**config.mk**
```make
export PLATFORM = ihp-sg13g2
export DESIGN_NAME = serial_prefix_addsub
export DESIGN_NICKNAME = d
export VERILOG_FILES = /design/src/rtl/serial_prefix_addsub_pkg.sv /design/src/rtl/serial_prefix_addsub_prefix_slice4.sv /design/src/rtl/serial_prefix_addsub.sv
export SDC_FILE = /design/constraint.sdc
export NUM_CORES = 1
export LEC_CHECK = 0
export ABC_CLOCK_PERIOD_IN_PS = 3200
export BUFFER_PORTS_ARGS = -buffer_cell sg13g2_buf_4
export CORE_ASPECT_RATIO = 2
export CORE_UTILIZATION = 35
export CTS_CLUSTER_DIAMETER = 100
export DETAILED_ROUTE_END_ITERATION = 10
export SLEW_MARGIN = 20
export SYNTH_ARGS = -nofsm -noshare
export SYNTH_HDL_FRONTEND = slang
export SYNTH_SLANG_ARGS = --single-unit
export TNS_END_PERCENT = 20
```
**constraint.sdc**
```tcl
create_clock -name clk -period 3.2 [get_ports clk]
set_input_delay 0.48 -clock clk [delete_from_list [all_inputs] [get_ports clk]]
set_output_delay 0.48 -clock clk [all_outputs]
set_load 0.005 [all_outputs]
```
**src/rtl/serial_prefix_addsub_pkg.sv**
```systemverilog
// Shared types and sizing helpers for the digit-serial add/subtract unit.
package serial_prefix_addsub_pkg;

    typedef enum logic [1:0] {
        IDLE = 2'd0,
        RUN  = 2'd1,
        DONE = 2'd2
    } state_t;

    localparam int DIGIT_W = 4;

    // Digit counter needs at least one bit even for a single-digit operand.
    function automatic int cnt_width(input int digits);
        return (digits > 1) ? $clog2(digits) : 1;
    endfunction

endpackage

```
**src/rtl/serial_prefix_addsub_prefix_slice4.sv**
```systemverilog
// 4-bit Kogge-Stone adder slice; cin is merged into bit-0 generate so the
// prefix tree yields every carry, including carry-out, directly.
module prefix_slice4 (
    input  logic [3:0] a,
    input  logic [3:0] b,
    input  logic       cin,
    output logic [3:0] s,
    output logic       cout
);

    logic [3:0] p;
    logic [3:0] g0;
    logic [3:0] g1;
    logic [3:0] p1;
    logic [3:0] g2;

    always_comb begin
        p     = a ^ b;
        g0    = a & b;
        g0[0] = (a[0] & b[0]) | (p[0] & cin);

        // distance-1 operators
        g1[0] = g0[0];
        p1[0] = p[0];
        for (int i = 1; i < 4; i++) begin
            g1[i] = g0[i] | (p[i] & g0[i-1]);
            p1[i] = p[i] & p[i-1];
        end

        // distance-2 operators
        g2[1:0] = g1[1:0];
        for (int i = 2; i < 4; i++) begin
            g2[i] = g1[i] | (p1[i] & g1[i-2]);
        end

        s[0] = p[0] ^ cin;
        for (int i = 1; i < 4; i++) begin
            s[i] = p[i] ^ g2[i-1];
        end
        cout = g2[3];
    end

endmodule

```
**src/rtl/serial_prefix_addsub.sv**
```systemverilog
// Digit-serial add/subtract: one 4-bit prefix slice reused DIGITS times,
// LSB digit first, with the carry held in a register between digits.
//
//  state | meaning
//  IDLE  | ready for an operand set
//  RUN   | one digit per cycle through the slice
//  DONE  | result valid, held until the consumer accepts it
module serial_prefix_addsub
    import serial_prefix_addsub_pkg::*;
#(
    parameter int WIDTH = 16
) (
    input  logic             clk,
    input  logic             rst,
    input  logic             in_valid,
    output logic             in_ready,
    input  logic [WIDTH-1:0] a,
    input  logic [WIDTH-1:0] b,
    input  logic             sub,
    output logic             out_valid,
    input  logic             out_ready,
    output logic [WIDTH-1:0] result,
    output logic             cout,
    output logic             overflow,
    output logic             busy
);

    localparam int DIGITS = WIDTH / DIGIT_W;
    localparam int CW     = cnt_width(DIGITS);
    localparam logic [CW-1:0] LAST = CW'(DIGITS - 1);

    state_t           state_q, state_d;
    logic [WIDTH-1:0] a_q, a_d;
    logic [WIDTH-1:0] b_q, b_d;
    logic [WIDTH-1:0] result_q, result_d;
    logic [CW-1:0]    cnt_q, cnt_d;
    logic             carry_q, carry_d;
    logic             cout_q, cout_d;
    logic             ovf_q, ovf_d;
    logic             in_ready_q;

    logic [DIGIT_W-1:0] dig_a;
    logic [DIGIT_W-1:0] dig_b;
    logic [DIGIT_W-1:0] dig_s;
    logic               dig_cout;

    assign dig_a = a_q[int'(cnt_q)*DIGIT_W +: DIGIT_W];
    assign dig_b = b_q[int'(cnt_q)*DIGIT_W +: DIGIT_W];

    prefix_slice4 u_slice (
        .a   (dig_a),
        .b   (dig_b),
        .cin (carry_q),
        .s   (dig_s),
        .cout(dig_cout)
    );

    always_comb begin
        state_d  = state_q;
        a_d      = a_q;
        b_d      = b_q;
        result_d = result_q;
        cnt_d    = cnt_q;
        carry_d  = carry_q;
        cout_d   = cout_q;
        ovf_d    = ovf_q;
        case (state_q)
            IDLE: begin
                if (in_valid && in_ready_q) begin
                    a_d     = a;
                    b_d     = b ^ {WIDTH{sub}};
                    carry_d = sub;
                    cnt_d   = '0;
                    state_d = RUN;
                end
            end
            RUN: begin
                result_d[int'(cnt_q)*DIGIT_W +: DIGIT_W] = dig_s;
                carry_d = dig_cout;
                cnt_d   = cnt_q + CW'(1);
                if (cnt_q == LAST) begin
                    // the last digit's s[3] is the result MSB
                    cout_d  = dig_cout;
                    ovf_d   = (a_q[WIDTH-1] == b_q[WIDTH-1]) && (dig_s[DIGIT_W-1] != a_q[WIDTH-1]);
                    state_d = DONE;
                end
            end
            DONE: begin
                if (out_ready) begin
                    state_d = IDLE;
                end
            end
            default: state_d = IDLE;
        endcase
    end

    always_ff @(posedge clk) begin
        if (rst) begin
            state_q    <= IDLE;
            a_q        <= '0;
            b_q        <= '0;
            result_q   <= '0;
            cnt_q      <= '0;
            carry_q    <= 1'b0;
            cout_q     <= 1'b0;
            ovf_q      <= 1'b0;
            in_ready_q <= 1'b0;
        end else begin
            state_q    <= state_d;
            a_q        <= a_d;
            b_q        <= b_d;
            result_q   <= result_d;
            cnt_q      <= cnt_d;
            carry_q    <= carry_d;
            cout_q     <= cout_d;
            ovf_q      <= ovf_d;
            in_ready_q <= (state_d == IDLE);
        end
    end

    assign in_ready  = in_ready_q;
    assign out_valid = (state_q == DONE);
    assign busy      = (state_q != IDLE);
    assign result    = result_q;
    assign cout      = cout_q;
    assign overflow  = ovf_q;

endmodule

```
==> results of run 1 <==
[registers in the layout (all words and copies together), names as in the netlist]
| register | count |
|---|---|
| cnt_q | 2 |
| overflow | 1 |
| cout | 1 |
| result | 16 |
| in_ready | 1 |
| state_q | 2 |
| a_q | 16 |
| b_q | 16 |
| carry_q | 1 |
[Yosys cell counts, drive strengths merged, types with 2 or more instances]
library cell / number / share of area, %
a21oi: 41 / 6.9
a221oi: 2 / 0.54
a22oi: 3 / 0.60
and2: 4 / 0.67
buf: 21 / 4.8
dfrbpq: 56 / 51
inv: 4 / 0.40
mux4: 8 / 5.6
nand2: 50 / 6.7
nand2b: 5 / 0.84
nand3: 9 / 1.5
nor2: 49 / 6.7
nor2b: 5 / 0.84
nor3: 19 / 3.2
o21ai: 10 / 1.7
or2: 4 / 0.67
or3: 2 / 0.50
xnor2: 6 / 1.6
xor2: 16 / 4.3
[logic make-up after synthesis]
group	Yosys count	share of synthesized area [%]
simple gates	149	22.3
compound gates	57	9.95
flops	56	50.8
buf+inv	25	5.25
xor+xnor	22	5.92
mux	8	5.65
other cells	1	0.135
[worst register-to-register path, stage by stage, from the launching register on]
cell      delay (ns)
dfrbpq_1        0.29
buf_1           0.19
buf_1           0.21
mux4_1          0.31
xnor2_1         0.19
nor2_1          0.09
a221oi_1        0.35
a221oi_1        0.18
nor4_2          0.17
[worst paths after layout]
kind / startpoint / endpoint / depth (start not counted) / slack, ns
setup / recovery: cnt_q[0]$_SDFFE_PP0P_ / overflow$_SDFFE_PP0P_ / 8 / 1.07
hold reg to reg: a_q[1]$_SDFFE_PP0P_ / a_q[1]$_SDFFE_PP0P_ / 2 / 0.30
hold / removal: a_q[1]$_SDFFE_PP0P_ / a_q[1]$_SDFFE_PP0P_ / 2 / 0.30
setup reg to reg: cnt_q[0]$_SDFFE_PP0P_ / overflow$_SDFFE_PP0P_ / 8 / 1.07
[report_power, final]
part,switching (mW),internal [mW]
Clock,0.160,0.207
Combinational,0.0800,0.0772
Sequential,0.0160,0.987
[final cells by class]
class | instances | area [sq um]
Fill cell | 942 | 8450
Sequential cell | 56 | 2740
Multi-Input combinational cell | 236 | 2360
Timing Repair Buffer | 80 | 994
Tie cell | 56 | 406
Clock buffer | 9 | 212
Inverter | 4 | 21.8
[routing by layer]
metal   share of wire, %  up-vias  global-route usage (%)
Metal5             0.048        -                       0
Metal2                60     1068                    16.9
Metal3                35       57                    7.04
Metal4               4.9        4                   0.795
Metal1                 -     1318                       -
==> reports/metrics.cfg, run 1 <==
[synthesis]
ys_warn_count = 1
syn_area_sq_um = 5400
syn_area_per_cell_sq_um = 17.0
yosysSeqAreaShare_pct = 50.8
synth_cell_type_count = 29
synth_cells = 318
yosys_register_bits = 56
synth_ff_type = dfrbpq_1

[setup_path]
worst_setup_path_end_kind = flip-flop
cp-start-kind = flip-flop
critical_path_class = flip-flop to flip-flop
slowest_stage = a221oi_1
worstPathArrival_ns = 2.16
cp_cell_sequence = buf_1 -> buf_1 -> mux4_1 -> xnor2_1 -> nor2_1 -> a221oi_1 -> a221oi_1 -> nor4_2
critical_path_buf_inv_count = 2
crit_fanout = 8
path_delay_family = compound AO/OA/AOI/OAI gates
slowest_delay_ns = 0.35
cp_data_required_time_ns = 3.23

[timing]
worst_slack_ns = 1.07
drv_fanout = 0
period_needed_ns = 2.13
rsz0062_at_grt = false
slew_headroom_pct = 84.3
worst_pin_slew_ns = 0.394
skew_ns = 0.00352
finalSetupViolations = 0
tns_ns = 0
max_clock_freq_mhz = 470
holdWs_ns = 0.298
hold_viol_final = 0
drv_slew = 0
fin_crit_sh_pct = 66.5

[global_routing]
grt_pass1_wl_microns = 16600
grt_max_degree = 9
antenna_found_initial = 0
grt_pass1_vias = 2553
grt_usage_pct = 5.82
gr-total-overflow = 0

[pwr]
vdd_drop_max_mv = 1.98
total_power_mw = 1.53
power.density_nw_per_um2 = 227
leakage_nw = 557

[drt]
vias_per_cell = 5.55
drc = 0
wl_metal2_microns = 6240
wire_per_inst_microns = 23.6
metal4WireLength_microns = 510
drt_iter0_drc = 163
ant_nets = 0
vias = 2447
firstDrtPassIters = 4
drt_wl_total_microns = 10400
wl_metal3_microns = 3660

[place]
hpwlAfterDp_microns = 8620
dp.cells = 432
dpl_cell_area_sq_um = 6530
pre_cts_ws_ns = 1.11
gp_congestion = 0.518
io_buffers = 57

[worst_hold_path]
hp-class = flip-flop to flip-flop

[cts]
hold_buffers = 0
cts_sinks = 56
numCtsBuffers = 9
cts_tree = built
clock_latency_ns = 0.18
htree_num_levels = 3
cts_setup_buffers = 0
cts_root_buf = buf_8
path_clk_slew_ns = 0.03
ctsResizeCount = 0
clock_path_buffers = 2

[flow_run]
drv_cap = 0

[die]
die_height_microns = 211
start_util_pct = 35.5
num_tap_cells = 0
rows = 46
die_width_microns = 123
ios = 58
dieArea_sq_um = 25900
core_sq_um = 15200

[cells_and_area]
final_cell_mix = 57 x buf_4, 56 x dfrbpq_1, 56 x tiehi
drive_gt1_share_pct = 15.6
antennaDiodeCount = 0
layout.cells.non_filler = 441
fin_area_sq_um = 6740
final_common_cell = buf_4
area_delta_synth_final_pct = 24.9
fin_util_pct = 44.4
fin_nets = 480

[outcome]
status = finished clean

Power figures use the tool's default switching activity.
==> inputs of run 2 (changes only) <==
ABC_CLOCK_PERIOD_IN_PS = 1700   (was 3200)
clock period = 1.7 ns   (was 3.2 ns; I/O delays follow)
==> reports/metrics.cfg, run 2 (synthesis gave the netlist of run 1 again) <==
[outcome]
status = finished clean  ; unchanged

[global_routing]
grt_usage_pct = 5.99  ; was 5.82%
grt_max_degree = 9  ; unchanged
antenna_found_initial = 0  ; unchanged
grt_pass1_vias = 2563  ; was 2553
grt_pass1_wl_microns = 16800  ; was 16600 microns
gr-total-overflow = 0  ; unchanged

[drt]
firstDrtPassIters = 4  ; unchanged
wire_per_inst_microns = 23.8  ; was 23.6 microns
vias_per_cell = 5.55  ; about the same
drt_wl_total_microns = 10700  ; was 10400 microns
ant_nets = 0  ; unchanged
drt_iter0_drc = 122  ; was 163
vias = 2487  ; was 2447
drc = 0  ; unchanged

[setup_path]
cp-start-kind = flip-flop  ; unchanged
worst_setup_path_end_kind = flip-flop  ; unchanged
slowest_stage = dfrbpq_2  ; was a221oi_1
cp_cell_sequence = buf_2 -> mux4_1 -> a21oi_1 -> or3_1 -> a22oi_1 -> a221oi_1 -> nor4_2  ; was buf_1 -> buf_1 -> mux4_1 -> xnor2_1 -> nor2_1 -> a221oi_1 -> a221oi_1 -> nor4_2
critical_path_buf_inv_count = 1  ; was 2
slowest_delay_ns = 0.23  ; was 0.35 ns
crit_fanout = 7  ; was 8
worstPathArrival_ns = 1.59  ; was 2.16 ns
path_delay_family = compound AO/OA/AOI/OAI gates  ; unchanged
r2r_slack_ns = 0.16  ; was 1.07 ns
critical_path_class = flip-flop to flip-flop  ; unchanged
cp_data_required_time_ns = 1.74  ; was 3.23 ns

[cts]
cts_sinks = 56  ; unchanged
clock_path_buffers = 2  ; unchanged
path_clk_slew_ns = 0.03  ; about the same
cts_tree = built  ; unchanged
numCtsBuffers = 9  ; unchanged
htree_num_levels = 3  ; unchanged
cts_root_buf = buf_8  ; unchanged
clock_latency_ns = 0.18  ; about the same

[cells_and_area]
fin_nets = 487  ; was 480
multi_input_area_sq_um = 2360  ; unchanged
register_area_sq_um = 2750  ; was 2740 sq um
antennaDiodeCount = 0  ; unchanged
final_cell_mix = 58 x buf_4, 56 x tiehi, 55 x dfrbpq_1  ; was 57 x buf_4, 56 x dfrbpq_1, 56 x tiehi
area_delta_synth_final_pct = 26.4  ; was 24.9%
final_common_cell = buf_4  ; unchanged
fillers = 950  ; was 942
drive_gt1_share_pct = 16.5  ; was 15.6%

[pwr]
leakage_nw = 552  ; was 557 nW
vdd_drop_max_mv = 3.90  ; was 1.98 mV
power.density_nw_per_um2 = 423  ; was 227 nW/um^2

[timing]
skew_ns = 0.00224  ; was 0.00352 ns
worst_pin_slew_ns = 0.316  ; was 0.394 ns
slew_headroom_pct = 87.4  ; was 84.3%
fin_crit_sh_pct = 90.8  ; was 66.5%
drv_slew = 0  ; unchanged
max_clock_freq_mhz = 648  ; was 470 MHz
tns_ns = 0  ; unchanged
rsz0062_at_grt = false  ; unchanged
finalSetupViolations = 0  ; unchanged
hold_viol_final = 0  ; unchanged
worst_slack_ns = 0.156  ; was 1.07 ns
drv_fanout = 0  ; unchanged
period_needed_ns = 1.54  ; was 2.13 ns

[place]
io_buffers = 57  ; unchanged
pre_cts_ws_ns = 0.0774  ; was 1.11 ns
gp_congestion = 0.504  ; was 0.518
hpwlAfterDp_microns = 9010  ; was 8620 microns

[die]
core_sq_um = 15200  ; unchanged
start_util_pct = 35.5  ; unchanged
ios = 58  ; unchanged
num_tap_cells = 0  ; unchanged
die_width_microns = 123  ; unchanged
rows = 46  ; unchanged
dieArea_sq_um = 25900  ; unchanged
die_height_microns = 211  ; unchanged

[worst_hold_path]
hp-class = input pin to flip-flop  ; was flip-flop to flip-flop

[flow_run]
drv_cap = 0  ; unchanged

[run 2: cell types whose count changed in the layout (fill, tap and decap cells not counted), sizes merged]
cell / previous run / this run
buf: 89 / 96
[run 2: tightest hold or removal path, cell delays in order]
cell,delay [ns]
buf_4,0.06
nand2_1,0.03
a21oi_1,0.05
[run 2: repair_timing]
| action | 4_1_cts | 5_1_grt |
|---|---|---|
| hold buffers | 0 | 0 |
| resized for setup | 0 | 4 |
| setup buffers | 0 | 1 |
| endpoints found under the setup margin | 0 | 6 |
[run 2: path summary, 6_finish.rpt]
check                                           start                     to  cells past startpoint
worst max-delay path            cnt_q[0]$_SDFFE_PP0P_  overflow$_SDFFE_PP0P_                      7
worst min-delay path                            a[12]   a_q[12]$_SDFFE_PP0P_                      3
worst max register to register  cnt_q[0]$_SDFFE_PP0P_  overflow$_SDFFE_PP0P_                      7
worst min register to register    a_q[8]$_SDFFE_PP0P_    a_q[8]$_SDFFE_PP0P_                      2
[run 2: routing by layer]
layer   track usage, %  wire length (microns)
Metal2            18.4                   6630
Metal3            7.13                   3610
Metal4               0                    414
Metal5               0                      0
[run 2: area by class of cell]
cell class / count / share of cell area, %
flip-flops and latches: 56 / 40.3
multi-input cells: 236 / 34.6
repair buffers: 87 / 15.7
tie cells: 56 / 5.96
clock buffers: 9 / 3.11
inverters: 4 / 0.319
[run 2: stage by stage]
stage / hold WS (ns) / cells / cell area, sq um / total power, mW / util [%]
2_1_floorplan: 0.277 / 373 / 5800 / 2.10 / -
3_3_place_gp: 0.288 / 438 / 6590 / 2.20 / 43.4
3_5_place_dp: 0.296 / 438 / 6590 / 2.21 / 43.4
4_1_cts: 0.230 / 447 / 6800 / 2.91 / 44.8
5_1_grt: 0.226 / 448 / 6820 / 2.98 / 44.9
6_report: 0.245 / 448 / 6820 / 2.88 / 44.9
[run 2: power by group]
part           switching, mW  total (mW)  internal, mW
combinational          0.154       0.303         0.150
sequential            0.0299        1.89          1.86
clock                  0.300       0.690         0.389
